This design was run with modified .lib files in place of the original ASAP7 PDK's. Gate delays, capacitances and power were changed (see the excerpt below), so these are not the results of the original ASAP7. The PDK's .lef, .gds and wire RC files are unchanged.

==> src/rtl/keypad_scanner.sv <==
// keypad_scanner: scans a 4x4 active-low matrix keypad and debounces across whole frames.
// Latency: press accepted DEBOUNCE_SCANS frames after first sighting; frame = 4*SCAN_DIV clk cycles.
// Backpressure: none; key_valid is a single-cycle pulse that the consumer must take when it occurs.
//
// Ports:
//   clk        system clock
//   rst        synchronous reset, active-high
//   col_in     keypad columns, active-low, asynchronous to clk (synchronized internally)
//   row_out    row drive, active-low one-hot, registered
//   key_code   last accepted key {row_idx, col_idx}
//   key_valid  one-cycle pulse when a press is accepted
//   key_held   high while the accepted key is considered down
module keypad_scanner #(
    parameter int SCAN_DIV       = 4096,
    parameter int DEBOUNCE_SCANS = 3
) (
    input  logic       clk,
    input  logic       rst,
    input  logic [3:0] col_in,
    output logic [3:0] row_out,
    output logic [3:0] key_code,
    output logic       key_valid,
    output logic       key_held
);

    localparam int DIV_W = $clog2(SCAN_DIV);
    localparam int DEB_W = $clog2(DEBOUNCE_SCANS + 1);
    localparam logic [DIV_W-1:0] DIV_MAX = DIV_W'(SCAN_DIV - 1);
    localparam logic [DEB_W-1:0] DEB_MAX = DEB_W'(DEBOUNCE_SCANS);

    typedef enum logic [1:0] {
        IDLE     = 2'd0,
        DEBOUNCE = 2'd1,
        PRESSED  = 2'd2,
        RELEASE  = 2'd3
    } state_t;

    // Column synchronizer
    logic [3:0] r_col_meta;
    logic [3:0] r_col_sync;

    // Prescaler and row pointer
    logic [DIV_W-1:0] r_div_cnt;
    logic [1:0]       r_row_idx;

    // Frame accumulator: r_acc_cnt saturates at 2 meaning "two or more keys"
    logic [1:0] r_acc_cnt;
    logic [3:0] r_acc_key;

    // Debounce state
    state_t           r_state;
    logic [DEB_W-1:0] r_deb_cnt;
    logic [3:0]       r_cand;

    logic       w_tick;
    logic       w_frame_end;
    logic [3:0] w_row_low;
    logic [2:0] w_row_cnt;
    logic [1:0] w_row_col;
    logic [2:0] w_sum;
    logic [1:0] w_frame_cnt;
    logic [3:0] w_frame_key;
    logic       w_none;
    logic       w_single;

    assign w_tick      = (r_div_cnt == DIV_MAX);
    assign w_frame_end = w_tick && (r_row_idx == 2'd3);
    assign w_row_low   = ~r_col_sync;

    // Per-row popcount and column index; the index only matters when exactly one bit is set.
    always_comb begin
        w_row_cnt = 3'd0;
        w_row_col = 2'd0;
        for (int c = 3; c >= 0; c--) begin
            if (w_row_low[c]) begin
                w_row_cnt = w_row_cnt + 3'd1;
                w_row_col = 2'(c);
            end
        end
    end

    // Merge this row's sample into the frame so the frame-end decision includes the final row.
    always_comb begin
        w_sum       = {1'b0, r_acc_cnt} + w_row_cnt;
        w_frame_cnt = (w_sum >= 3'd2) ? 2'd2 : w_sum[1:0];
        w_frame_key = (r_acc_cnt == 2'd0) ? {r_row_idx, w_row_col} : r_acc_key;
    end

    assign w_none   = (w_frame_cnt == 2'd0);
    assign w_single = (w_frame_cnt == 2'd1);

    always_ff @(posedge clk) begin
        if (rst) begin
            r_col_meta <= 4'hF;
            r_col_sync <= 4'hF;
        end else begin
            r_col_meta <= col_in;
            r_col_sync <= r_col_meta;
        end
    end

    // Row drive changes on the sampling edge, leaving the rest of the slot for settling
    // plus the two synchronizer stages.
    always_ff @(posedge clk) begin
        if (rst) begin
            r_div_cnt <= '0;
            r_row_idx <= 2'd0;
            row_out   <= 4'b1110;
        end else begin
            if (w_tick) begin
                r_div_cnt <= '0;
                r_row_idx <= r_row_idx + 2'd1;
                row_out   <= ~(4'b0001 << (r_row_idx + 2'd1));
            end else begin
                r_div_cnt <= r_div_cnt + DIV_W'(1);
            end
        end
    end

    always_ff @(posedge clk) begin
        if (rst) begin
            r_acc_cnt <= 2'd0;
            r_acc_key <= 4'd0;
        end else if (w_tick) begin
            if (w_frame_end) begin
                r_acc_cnt <= 2'd0;
                r_acc_key <= 4'd0;
            end else begin
                r_acc_cnt <= w_frame_cnt;
                r_acc_key <= w_frame_key;
            end
        end
    end

    // Debounce FSM; advances only on frame-end edges. key_valid defaults low every cycle.
    always_ff @(posedge clk) begin
        if (rst) begin
            r_state   <= IDLE;
            r_deb_cnt <= '0;
            r_cand    <= 4'd0;
            key_code  <= 4'd0;
            key_valid <= 1'b0;
            key_held  <= 1'b0;
        end else begin
            key_valid <= 1'b0;
            if (w_frame_end) begin
                case (r_state)
                    IDLE: begin
                        if (w_single) begin
                            r_cand    <= w_frame_key;
                            r_deb_cnt <= DEB_W'(1);
                            r_state   <= DEBOUNCE;
                        end
                    end
                    DEBOUNCE: begin
                        if (w_single && (w_frame_key == r_cand)) begin
                            if (r_deb_cnt + DEB_W'(1) >= DEB_MAX) begin
                                r_deb_cnt <= DEB_MAX;
                                r_state   <= PRESSED;
                                key_code  <= r_cand;
                                key_held  <= 1'b1;
                                key_valid <= 1'b1;
                            end else begin
                                r_deb_cnt <= r_deb_cnt + DEB_W'(1);
                            end
                        end else if (w_single) begin
                            r_cand    <= w_frame_key;
                            r_deb_cnt <= DEB_W'(1);
                        end else begin
                            r_state <= IDLE;
                        end
                    end
                    PRESSED: begin
                        // Ghosting or another key while held is ignored; only a clean NONE starts release.
                        if (w_none) begin
                            r_deb_cnt <= DEB_W'(1);
                            r_state   <= RELEASE;
                        end
                    end
                    RELEASE: begin
                        if (w_none) begin
                            if (r_deb_cnt + DEB_W'(1) >= DEB_MAX) begin
                                r_deb_cnt <= DEB_MAX;
                                r_state   <= IDLE;
                                key_held  <= 1'b0;
                            end else begin
                                r_deb_cnt <= r_deb_cnt + DEB_W'(1);
                            end
                        end else begin
                            r_state <= PRESSED;
                        end
                    end
                    default: r_state <= IDLE;
                endcase
            end
        end
    end

endmodule

==> config.mk <==
export PLATFORM = asap7
export DESIGN_NAME = keypad_scanner
export DESIGN_NICKNAME = d
export VERILOG_FILES = /design/src/rtl/keypad_scanner.sv
export SDC_FILE = /design/constraint.sdc
export NUM_CORES = 1
export LEC_CHECK = 0
export CAP_MARGIN = 20
export CORE_MARGIN = 1.5
export CORE_UTILIZATION = 60
export CORNER = TC
export DETAILED_ROUTE_END_ITERATION = 8
export DONT_BUFFER_PORTS = 1
export PLACE_DENSITY = 0.78
export SLEW_MARGIN = 20
export SYNTH_ARGS = -nofsm -noshare
export SYNTH_HDL_FRONTEND = slang
export SYNTH_SLANG_ARGS = --single-unit
export TC_NLDM_LIB_FILES = /design/modified/asap7sc7p5t_AO_RVT_TT_nldm_211120.lib /design/modified/asap7sc7p5t_INVBUF_RVT_TT_nldm_220122.lib /design/modified/asap7sc7p5t_OA_RVT_TT_nldm_211120.lib /design/modified/asap7sc7p5t_SIMPLE_RVT_TT_nldm_211120.lib /design/modified/asap7sc7p5t_SEQ_RVT_TT_nldm_220123.lib
==> constraint.sdc <==
# times in ps, capacitances in fF
create_clock -name clk -period 640 [get_ports clk]
set_input_delay 64 -clock clk [delete_from_list [all_inputs] [get_ports clk]]
set_output_delay 64 -clock clk [all_outputs]
set_load 2 [all_outputs]
==> asap7_excerpts/config.mk <==
# Excerpt of asap7/config.mk
# A value set with ?= is a default, which the design's own settings replace.
export DONT_USE_CELLS          = *x1p*_ASAP7* *xp*_ASAP7*
export DONT_USE_CELLS          += SDF* ICG*
export IO_PLACER_H             ?= M4
export IO_PLACER_V             ?= M5
export PLACE_DENSITY ?= 0.60
export MIN_ROUTING_LAYER       ?= M2
export MIN_CLK_ROUTING_LAYER   ?= M4
export MAX_ROUTING_LAYER       ?= M7
==> asap7_excerpts/tech.lef <==
# Excerpt of asap7/lef/asap7_tech_1x_201209.lef
LAYER M1
  TYPE ROUTING ;
  DIRECTION VERTICAL ;
  PITCH 0.036 ;
  WIDTH 0.018 ;
END M1
LAYER M2
  TYPE ROUTING ;
  DIRECTION HORIZONTAL ;
  WIDTH 0.018 ;
  PITCH 0.045 0.036 ;
END M2
LAYER M3
  TYPE ROUTING ;
  DIRECTION VERTICAL ;
  PITCH 0.036 ;
  WIDTH 0.018 ;
END M3
LAYER M4
  TYPE ROUTING ;
  DIRECTION HORIZONTAL ;
  PITCH 0.048 ;
  WIDTH 0.024 ;
END M4
LAYER M5
  TYPE ROUTING ;
  DIRECTION VERTICAL ;
  PITCH 0.048 ;
  WIDTH 0.024 ;
END M5
LAYER M6
  TYPE ROUTING ;
  DIRECTION HORIZONTAL ;
  PITCH 0.064 ;
  WIDTH 0.032 ;
END M6
LAYER M7
  TYPE ROUTING ;
  DIRECTION VERTICAL ;
  PITCH 0.064 ;
  WIDTH 0.032 ;
  TYPE ROUTING ;
  DIRECTION VERTICAL ;
END M7
# Excerpt of asap7/lef/asap7sc7p5t_28_R_1x_220121a.lef
SITE asap7sc7p5t
  CLASS CORE ;
  SIZE 0.054 BY 0.270 ;
END asap7sc7p5t
==> asap7_excerpts/setRC.tcl <==
# Excerpt of asap7/setRC.tcl
# Resistance in kohm and capacitance in fF, per um of wire. Final timing uses extracted values instead.
set_layer_rc -layer M2 -resistance 4.62311E-02 -capacitance 1.84542E-01
set_layer_rc -layer M3 -resistance 3.63251E-02 -capacitance 1.53955E-01
set_layer_rc -layer M4 -resistance 2.03083E-02 -capacitance 1.89434E-01
set_layer_rc -layer M5 -resistance 1.93005E-02 -capacitance 1.71593E-01
set_layer_rc -layer M6 -resistance 1.18619E-02 -capacitance 1.76146E-01
set_layer_rc -layer M7 -resistance 1.25311E-02 -capacitance 1.47030E-01
set_wire_rc -signal -resistance 3.23151E-02 -capacitance 1.73323E-01
set_wire_rc -clock -resistance 5.13971E-02 -capacitance 1.44549E-01
==> asap7_excerpts/modified/cells.lib <==
/* modified .lib: these are not the original PDK's values */
/* Excerpt of the modified library that the flow read. It holds, for a selection of cell families,
   the type with the most total area after synthesis. It also covers part of the worst setup path
   after layout. Delay tables are given for some arcs of that path, cut to the rows and columns near
   its slews and loads. Of an arc's conditions, only those that set its delay on the path are kept.
   Further tables are examples, with their first few index points only. All files have the units and
   conditions of the first. Other cells, attributes and tables are omitted. */
/* /design/modified/asap7sc7p5t_AO_RVT_TT_nldm_211120.lib (modified) */
library (asap7sc7p5t_AO_RVT_TT_nldm_211120) {
  delay_model : table_lookup;
  capacitive_load_unit (1,ff);
  leakage_power_unit : "1pW";
  time_unit : "1ps";
  voltage_unit : "1V";
  input_threshold_pct_fall : 50;
  input_threshold_pct_rise : 50;
  nom_voltage : 0.7;
  output_threshold_pct_fall : 50;
  output_threshold_pct_rise : 50;
  slew_lower_threshold_pct_fall : 10;
  slew_lower_threshold_pct_rise : 10;
  slew_upper_threshold_pct_fall : 90;
  slew_upper_threshold_pct_rise : 90;
  lu_table_template (delay_template_7x7_x1) {
    variable_1 : input_net_transition;
    variable_2 : total_output_net_capacitance;
  }
  cell (AO21x1_ASAP7_75t_R) {
    area : 0.08748;
    leakage_power () {
      value : 67.9465;
    }
    pin (Y) {
      direction : output;
      function : "(A1 * A2) + (B)";
      timing () {
        related_pin : "A2";
        timing_sense : positive_unate;
        timing_type : combinational;
        cell_fall (delay_template_7x7_x1) {
          index_1 ("20, 40");
          index_2 ("0.72, 1.44, 2.88");
          values ( \
            "23.1052, 26.0869, 31.2522", \
            "27.9933, 31.103, 36.4481" \
          );
        }
      }
    }
    pin (A1) {
      direction : input;
      capacitance : 0.394778;
    }
    pin (A2) {
      direction : input;
      capacitance : 0.404714;
    }
    pin (B) {
      direction : input;
      capacitance : 0.405223;
    }
  }
}
/* /design/modified/asap7sc7p5t_INVBUF_RVT_TT_nldm_220122.lib (modified) */
library (asap7sc7p5t_INVBUF_RVT_TT_nldm_211120) {
  lu_table_template (delay_template_7x7_x1) {
    variable_1 : input_net_transition;
    variable_2 : total_output_net_capacitance;
  }
  cell (BUFx2_ASAP7_75t_R) {
    area : 0.0729;
    leakage_power () {
      value : 111.869;
    }
    pin (Y) {
      direction : output;
      function : "A";
      timing () {
        related_pin : "A";
        timing_sense : positive_unate;
        timing_type : combinational;
        cell_rise (delay_template_7x7_x1) {
          index_1 ("5, 10, 20");
          index_2 ("1.44, 2.88, 5.76");
          values ( \
            "18.6816, 22.3392, 28.9302", \
            "20.6426, 24.2234, 30.9352", \
            "24.2064, 27.8114, 34.3733" \
          );
        }
      }
    }
    pin (A) {
      direction : input;
      capacitance : 0.45948;
    }
  }
  cell (INVx1_ASAP7_75t_R) {
    area : 0.04374;
    leakage_power () {
      value : 33.2532;
    }
    pin (Y) {
      direction : output;
      function : "!A";
      timing () {
        related_pin : "A";
        timing_sense : negative_unate;
        timing_type : combinational;
        cell_rise (delay_template_7x7_x1) {
          index_1 ("5, 10");
          index_2 ("0.72, 1.44, 2.88");
          values ( \
            "6.90715, 9.84125, 15.5755", \
            "8.69936, 11.6159, 17.3129" \
          );
        }
      }
    }
    pin (A) {
      direction : input;
      capacitance : 0.446348;
    }
  }
}
/* /design/modified/asap7sc7p5t_OA_RVT_TT_nldm_211120.lib (modified) */
library (asap7sc7p5t_OA_RVT_TT_nldm_211120) {
  lu_table_template (delay_template_7x7_x1) {
    variable_1 : input_net_transition;
    variable_2 : total_output_net_capacitance;
  }
  power_lut_template (power_template_7x7_x1) {
    variable_1 : input_transition_time;
    variable_2 : total_output_net_capacitance;
  }
  cell (OA211x2_ASAP7_75t_R) {
    area : 0.11664;
    leakage_power () {
      value : 82.3919;
    }
    pin (Y) {
      direction : output;
      function : "(A1 * B * C) + (A2 * B * C)";
      internal_power () {
        related_pin : "C";
        when : "(!A1 * A2 * B)";
        rise_power (power_template_7x7_x1) {
          index_1 ("5, 10, 20");
          index_2 ("1.44, 2.88");
          values ( \
            "0.350306, 0.361812", \
            "0.346637, 0.358403", \
            "0.344024, 0.354887" \
          );
        }
      }
    }
    pin (A1) {
      direction : input;
      capacitance : 0.366069;
    }
    pin (A2) {
      direction : input;
      capacitance : 0.387681;
    }
    pin (B) {
      direction : input;
      capacitance : 0.295359;
    }
    pin (C) {
      direction : input;
      capacitance : 0.303341;
    }
  }
  cell (OA31x2_ASAP7_75t_R) {
    area : 0.2187;
    pin (Y) {
      direction : output;
      function : "(A1 * B1) + (A2 * B1) + (A3 * B1)";
      timing () {
        related_pin : "A1";
        timing_sense : positive_unate;
        timing_type : combinational;
        cell_rise (delay_template_7x7_x1) {
          index_1 ("20, 40, 80");
          index_2 ("2.88, 5.76, 11.52");
          values ( \
            "30.4269, 36.1027, 46.2719", \
            "35.9003, 41.5226, 51.6514", \
            "44.4506, 50.2092, 60.474" \
          );
        }
      }
    }
    pin (A1) {
      direction : input;
      capacitance : 0.661317;
    }
    pin (A2) {
      direction : input;
      capacitance : 0.664738;
    }
    pin (A3) {
      direction : input;
      capacitance : 0.79773;
    }
    pin (B1) {
      direction : input;
      capacitance : 0.37635;
    }
  }
}
/* /design/modified/asap7sc7p5t_SIMPLE_RVT_TT_nldm_211120.lib (modified) */
library (asap7sc7p5t_SIMPLE_RVT_TT_nldm_211120) {
  lu_table_template (delay_template_7x7_x1) {
    variable_1 : input_net_transition;
    variable_2 : total_output_net_capacitance;
  }
  power_lut_template (power_template_7x7_x1) {
    variable_1 : input_transition_time;
    variable_2 : total_output_net_capacitance;
  }
  cell (AND3x1_ASAP7_75t_R) {
    area : 0.08748;
    leakage_power () {
      value : 69.5244;
    }
    pin (Y) {
      direction : output;
      function : "(A * B * C)";
    }
    pin (A) {
      direction : input;
      capacitance : 0.560267;
    }
    pin (B) {
      direction : input;
      capacitance : 0.525364;
    }
    pin (C) {
      direction : input;
      capacitance : 0.524675;
    }
  }
  cell (AND5x2_ASAP7_75t_R) {
    area : 0.2916;
    pin (Y) {
      direction : output;
      function : "(A * B * C * D * E)";
      timing () {
        related_pin : "E";
        timing_sense : positive_unate;
        timing_type : combinational;
        cell_rise (delay_template_7x7_x1) {
          index_1 ("20, 40, 80");
          index_2 ("5.76, 11.52");
          values ( \
            "50.0734, 62.5427", \
            "52.9461, 65.4079", \
            "57.1371, 69.7297" \
          );
        }
      }
    }
    pin (A) {
      direction : input;
      capacitance : 0.947544;
    }
    pin (B) {
      direction : input;
      capacitance : 0.901522;
    }
    pin (C) {
      direction : input;
      capacitance : 0.928927;
    }
    pin (D) {
      direction : input;
      capacitance : 0.900237;
    }
    pin (E) {
      direction : input;
      capacitance : 0.888187;
    }
  }
  cell (MAJx2_ASAP7_75t_R) {
    area : 0.13122;
    leakage_power () {
      value : 110.119;
    }
    pin (Y) {
      direction : output;
      function : "(A * B) + (A * C) + (B * C)";
      timing () {
        related_pin : "A";
        timing_sense : positive_unate;
        timing_type : combinational;
        cell_rise (delay_template_7x7_x1) {
          index_1 ("5, 10, 20");
          index_2 ("1.44, 2.88, 5.76");
          values ( \
            "16.5729, 19.5138, 24.507", \
            "17.7011, 20.6361, 25.6291", \
            "20.1749, 23.0984, 28.0908" \
          );
        }
      }
    }
    pin (A) {
      direction : input;
      capacitance : 0.496023;
    }
    pin (B) {
      direction : input;
      capacitance : 0.935999;
    }
    pin (C) {
      direction : input;
      capacitance : 0.795978;
    }
  }
  cell (NAND2x1_ASAP7_75t_R) {
    area : 0.08748;
    leakage_power () {
      value : 57.4784;
    }
    pin (Y) {
      direction : output;
      function : "(!A) + (!B)";
      internal_power () {
        related_pin : "B";
        rise_power (power_template_7x7_x1) {
          index_1 ("5, 10");
          index_2 ("0.72, 1.44, 2.88");
          values ( \
            "0.24043, 0.249994, 0.25774", \
            "0.230971, 0.238464, 0.247132" \
          );
        }
      }
    }
    pin (A) {
      direction : input;
      capacitance : 0.901067;
    }
    pin (B) {
      direction : input;
      capacitance : 0.901201;
    }
  }
  cell (NAND2x2_ASAP7_75t_R) {
    area : 0.1458;
    pin (Y) {
      direction : output;
      function : "(!A) + (!B)";
      timing () {
        related_pin : "B";
        timing_sense : negative_unate;
        timing_type : combinational;
        cell_rise (delay_template_7x7_x1) {
          index_1 ("20, 40, 80");
          index_2 ("1.44, 2.88, 5.76, 11.52");
          values ( \
            "12.5092, 15.7349, 21.2053, 31.9437", \
            "16.7263, 21.0612, 27.9764, 39.071", \
            "22.7177, 28.735, 38.0458, 52.0826" \
          );
        }
      }
    }
    pin (A) {
      direction : input;
      capacitance : 1.74907;
    }
    pin (B) {
      direction : input;
      capacitance : 1.85596;
    }
  }
  cell (NOR2x1_ASAP7_75t_R) {
    area : 0.08748;
    leakage_power () {
      value : 50.0583;
    }
    pin (Y) {
      direction : output;
      function : "(!A * !B)";
      timing () {
        related_pin : "A";
        timing_sense : negative_unate;
        timing_type : combinational;
        cell_rise (delay_template_7x7_x1) {
          index_1 ("5, 10, 20");
          index_2 ("0.72, 1.44, 2.88");
          values ( \
            "5.98252, 7.79102, 11.3538", \
            "6.95173, 8.77451, 12.3558", \
            "8.49057, 10.5189, 14.1194" \
          );
        }
      }
    }
    pin (A) {
      direction : input;
      capacitance : 0.851156;
    }
    pin (B) {
      direction : input;
      capacitance : 0.864603;
    }
  }
  cell (OR3x1_ASAP7_75t_R) {
    area : 0.08748;
    leakage_power () {
      value : 49.3933;
    }
    pin (Y) {
      direction : output;
      function : "(A) + (B) + (C)";
      timing () {
        related_pin : "A";
        timing_sense : positive_unate;
        timing_type : combinational;
        cell_rise (delay_template_7x7_x1) {
          index_1 ("5, 10");
          index_2 ("0.72, 1.44");
          values ( \
            "10.2446, 12.601", \
            "11.5349, 13.8869" \
          );
        }
      }
    }
    pin (A) {
      direction : input;
      capacitance : 0.556018;
    }
    pin (B) {
      direction : input;
      capacitance : 0.519878;
    }
    pin (C) {
      direction : input;
      capacitance : 0.520147;
    }
  }
  cell (XNOR2x1_ASAP7_75t_R) {
    area : 0.17496;
    leakage_power () {
      value : 120.821;
    }
    pin (Y) {
      direction : output;
      function : "(A * B) + (!A * !B)";
      timing () {
        related_pin : "B";
        timing_sense : positive_unate;
        timing_type : combinational;
        when : "A";
        cell_rise (delay_template_7x7_x1) {
          index_1 ("10, 20, 40");
          index_2 ("0.72, 1.44");
          values ( \
            "23.1774, 25.5256", \
            "25.7965, 28.089", \
            "30.0146, 32.4076" \
          );
        }
      }
    }
    pin (A) {
      direction : input;
      capacitance : 1.32202;
    }
    pin (B) {
      direction : input;
      capacitance : 1.31922;
    }
  }
}
/* /design/modified/asap7sc7p5t_SEQ_RVT_TT_nldm_220123.lib (modified) */
library (asap7sc7p5t_SEQ_RVT_TT_nldm_220123) {
  lu_table_template (delay_template_7x7) {
    variable_1 : input_net_transition;
    variable_2 : total_output_net_capacitance;
  }
  power_lut_template (passive_power_template_7x1) {
    variable_1 : input_transition_time;
  }
  cell (DFFHQNx1_ASAP7_75t_R) {
    area : 0.2916;
    leakage_power () {
      value : 117.166;
    }
    pin (QN) {
      direction : output;
      function : "IQN";
      timing () {
        related_pin : "CLK";
        timing_sense : non_unate;
        timing_type : rising_edge;
        cell_fall (delay_template_7x7) {
          index_1 ("40, 80");
          index_2 ("5.76, 11.52, 23.04");
          values ( \
            "63.1508, 79.0505, 108.428", \
            "69.1173, 85.0103, 114.388" \
          );
        }
      }
    }
    pin (CLK) {
      direction : input;
      capacitance : 0.469989;
      internal_power () {
        when : "(!D * !QN)";
        fall_power (passive_power_template_7x1) {
          index_1 ("5, 10");
          values ( \
            "0.866494, 0.861312" \
          );
        }
      }
    }
    pin (D) {
      direction : input;
      capacitance : 0.553234;
    }
    ff (IQN,IQNN) {
      clocked_on : "CLK";
      next_state : "!D";
    }
  }
}
(results with the modified .lib)
## The excerpt's cells in the synthesized netlist

Cells by type:

| library cell | count | area (um2) |
|---|---|---|
| DFFHQNx1 | 46 | 13.414 |
| NAND2x1 | 27 | 2.362 |
| OA211x2 | 17 | 1.983 |
| AND3x1 | 17 | 1.487 |
| OR3x1 | 17 | 1.487 |
| AO21x1 | 14 | 1.225 |
| BUFx2 | 16 | 1.166 |
| INVx1 | 25 | 1.094 |
| NOR2x1 | 6 | 0.525 |
| XNOR2x1 | 3 | 0.525 |
| AND5x2 | 1 | 0.292 |
| OA31x2 | 1 | 0.219 |
| NAND2x2 | 1 | 0.146 |
| MAJx2 | 1 | 0.131 |
| types not in the excerpt (21) | 78 | 9.346 |
| total | 270 | 35.400 |

## Cell delays on the worst setup path of the routed design

With extracted wires. A load is pins plus wire; the timer also models wire resistance, so a delay can differ from the table's value at that load.

- Kind: register -> register
- Clock arrival at the launching flip-flop: 62.8 ps

Arcs:

| library cell | timing arc | edge in and out | wire delay to the input (ps) | input slew (ps) | load (fF) | cell delay (ps) |
|---|---|---|---|---|---|---|
| DFFHQNx1 | CLK -> QN | rise -> fall | 0.0 | 53.0 | 6.72 | 67.6 |
| NAND2x2 | B -> Y | fall -> rise | 0.3 | 47.1 | 5.11 | 28.0 |
| OA31x2 | A1 -> Y | rise -> rise | 0.2 | 33.9 | 4.40 | 37.0 |
| XNOR2x1 | B -> Y | rise -> rise | 0.5 | 22.7 | 1.07 | 27.5 |
| AND5x2 | E -> Y | rise -> rise | 0.1 | 22.3 | 4.36 | 47.0 |
| NAND3x2 | A -> Y | rise -> fall | 0.9 | 28.3 | 7.35 | 20.5 |
| AO21x1 | A2 -> Y | fall -> fall | 0.6 | 30.5 | 0.74 | 25.7 |
| AOI21x1 | A2 -> Y | fall -> rise | 0.1 | 10.2 | 0.60 | 11.1 |

- Arrival time: 329.8 ps
- Data required time: 688.8 ps
- Slack: 359.0 ps

(results with the modified .lib)
==> out/results.ini <==
[yosys]
synth-xor-area-share_pct=3.748
async_reset_ff_share_pct=0
yosys_warnings=1
syn_nets=276
syn-mean-instance-area_um2=0.1311
synth-simple-area-share_pct=27.06
synth_adder_area_share_pct=0.3707
synth_cells=270
ys.flop_type=DFFHQNx1
synth_comb_area_leader=simple AND/OR/NAND/NOR gates
synth_seq_cells=46
synth_compound_area_share_pct=20.35
ys_seq_area_share_pct=37.89
syn-cell-area_um2=35.40
yosysUniqueCellTypes=35

[routing]
drc=0
first_pass_iters=2
vias=2183
antenna_left=0
wl_m2_um=208
wl_m4_um=52
wl_um=528
drtIter0Drc=45
route.m3.wl_um=258
avgRoutedWirePerCell_um=1.676
viasPerCell=6.930

[power_and_ir_drop]
seq_power_share_pct=68.8
p_clk_share_pct=24.0
p_switching_uw=37.12
p_sw_share_pct=19.59
p_per_area_mw_per_mm2=5272
p_int_uw=152.3
combPwrFrac_pct=7.2
p_leak_uw=0.01833
ir_drop_mv=1.244

[floorplanning]
die_h_um=10.68
rows=28
start_util_pct=61.07
coreArea_um2=57.97
io_pins=16
die_w_um=10.68
die-area_um2=114.1

[timing]
grt_setup_unrepaired=no
timing.final.crit_share_pct=43.91
worst_clock_skew_ps=7.108
fin_tns_setup_ps=0
fin_crit_ps=281.0
hold_viol_final=0
tightestPinTransition_ps=189.9
slew_headroom_pct=40.65
max_freq_mhz=3559
setup_viol=0
maxSlewViolCount=0

[clock_tree]
clk_latency_ps=63
cts_tree=done
cts_root_buf=BUFx2
clockBufferDepth=2
postCtsSetupBuffers=0
cts_htree_levels=2
cts.sink_count=46
ctsResizeCount=0
clk_pin_slew_ps=53
cts_buffers=5

[outcome]
outcome=complete, no violations

[finish]
layoutNonFillerInstCount=315
area_growth_pct=1.525
n_antenna_cell=0
drive_above_1_share_pct=28.57
num-nets-final=264
fillers=290

[place]
place.gp.congestion=0.5220
hpwl_um=374.7
dpl.cell_count=299
io_buffers=0

[critical_path]
endpoint_kind=flip-flop
worst-path-max-fanout=10
critPathLaunchType=flip-flop
ff2ff_path_depth=7
arrival_ps=330
worstSetupPathType=reg -> reg
worstPathRequired_ps=689

[global_routing]
grt_pass1_wl_um=876
grt_pass1_vias=1966
grt_max_degree=32
grt_use_total_pct=5.936
grt_overflow=0

[hold_path]
hold_depth=2
hp-class=in -> reg

[job]
cap_violations=0

-- cell families after synthesis --
logic type	Yosys count
adders and majority gates	1
buffers and inverters	53
xor gates and xnor gates	8
AOI/OAI and AO/OA	62
and+or+nand+nor	100
DFF	46
-- metrics by stage --
step	total power (uW)	utilization [%]	hold WS [ps]	worst slack [ps]	instance area (um2)
2_1_floorplan	148.4	-	35.41	368.1	35.40
3_3_place_gp	148.6	59.41	35.60	372.5	34.44
3_5_place_dp	148.7	59.41	36.14	369.6	34.44
4_1_cts	189.5	61.75	0.005086	359.9	35.79
5_1_grt	193.1	62.00	0.4918	349.6	35.94
6_report	189.5	62.00	4.660	359.0	35.94
-- final cells by class --
| cell class | instances | area [um2] | share of cell area (%) |
|---|---|---|---|
| clock buffer | 5 | 0.3645 | 1.014 |
| sequential | 46 | 13.41 | 37.32 |
| tap | 56 | 1.633 | 4.544 |
| inverter | 26 | 1.152 | 3.205 |
| clock inverter | 3 | 0.5540 | 1.542 |
| timing repair buffer | 8 | 0.5832 | 1.623 |
| multi-input combinational | 171 | 18.24 | 50.75 |
-- path summary, 6_finish.rpt --
path                            slack, ps                        end                       from
worst max-delay path                  359      key_held$_SDFFE_PP0P_  r_acc_cnt[0]$_SDFFE_PP0P_
worst min-delay path                    5  r_acc_key[1]$_SDFFE_PP0P_                        rst
worst max register to register        359      key_held$_SDFFE_PP0P_  r_acc_cnt[0]$_SDFFE_PP0P_
worst min register to register         35   r_col_sync[2]$_SDFF_PP1_   r_col_meta[2]$_SDFF_PP1_
-- state kept, by name (all words and copies together), names as in the netlist --
| name | cells |
|---|---|
| r_col_sync | 4 |
| r_deb_cnt | 2 |
| r_row_idx | 2 |
| row_out | 4 |
| r_div_cnt | 12 |
| r_col_meta | 4 |
| key_valid | 1 |
| r_cand | 4 |
| key_code | 4 |
| r_state | 2 |
| r_acc_key | 4 |
| key_held | 1 |
| r_acc_cnt | 2 |
-- power groups by stage --
stage / sequential (uW) / combinational [uW] / clock, uW
3_3_place_gp: 136 / 12.3 / 0
5_1_grt: 131 / 14.2 / 48.3
6_report: 130 / 13.6 / 45.4
3_5_place_dp: 136 / 12.4 / 0
4_1_cts: 130 / 13.4 / 45.7
2_1_floorplan: 136 / 12.4 / 0
-- timing repair --
action	in CTS	in global routing
endpoints found under the hold margin	9	1
hold buffers	6	2
setup endpoints to repair	0	0
-- per-layer routing --
metal	share of wire, %	up-vias	GRT usage [%]
M7	0	-	0
M6	0	0	0
M5	1.7	0	1.114
M4	9.8	13	2.547
M3	49	113	11.88
M2	39	1178	13.25
M1	-	879	-
-- layout by cell type (no fill, tap or decap), types with 3 or more instances in the layout --
| cell type | netlist | final |
|---|---|---|
| DFFHQNx1 | 46 | 46 |
| NAND2x1 | 27 | 27 |
| INVx1 | 25 | 25 |
| OA211x2 | 17 | 17 |
| AND3x1 | 17 | 17 |
| OR3x1 | 17 | 17 |
| AO21x1 | 14 | 14 |
| BUFx2 | 16 | 13 |
| OR2x2 | 11 | 11 |
| OA21x2 | 9 | 9 |
| AND2x2 | 7 | 7 |
| AOI21x1 | 7 | 7 |
| NOR2x1 | 6 | 6 |
| OR4x1 | 5 | 5 |
| OAI21x1 | 4 | 4 |
| AOI22x1 | 4 | 4 |
| XNOR2x2 | 3 | 3 |
| OAI22x1 | 3 | 3 |
| XNOR2x1 | 3 | 3 |
| OR5x1 | 3 | 3 |
-- synthesized netlist by cell type, types with 4 or more instances --
cell / instances / area [um2]
AND2x2: 7 / 0.6124
AND3x1: 17 / 1.487
AO21x1: 14 / 1.225
AOI21x1: 7 / 0.8165
AOI22x1: 4 / 0.5832
BUFx2: 16 / 1.166
BUFx6f: 8 / 1.166
DFFHQNx1: 46 / 13.41
INVx1: 25 / 1.094
NAND2x1: 27 / 2.362
NOR2x1: 6 / 0.5249
OA211x2: 17 / 1.983
OA21x2: 9 / 0.9185
OAI21x1: 4 / 0.4666
OR2x2: 11 / 0.9623
OR3x1: 17 / 1.487
OR4x1: 5 / 0.5103
-- critical path, cell delays in order, from the launching register on --
cell	delay [ps]
DFFHQNx1	68
NAND2x2	28
OA31x2	37
XNOR2x1	27
AND5x2	47
NAND3x2	21
AO21x1	26
AOI21x1	11
(Power assumes the default switching activity.)
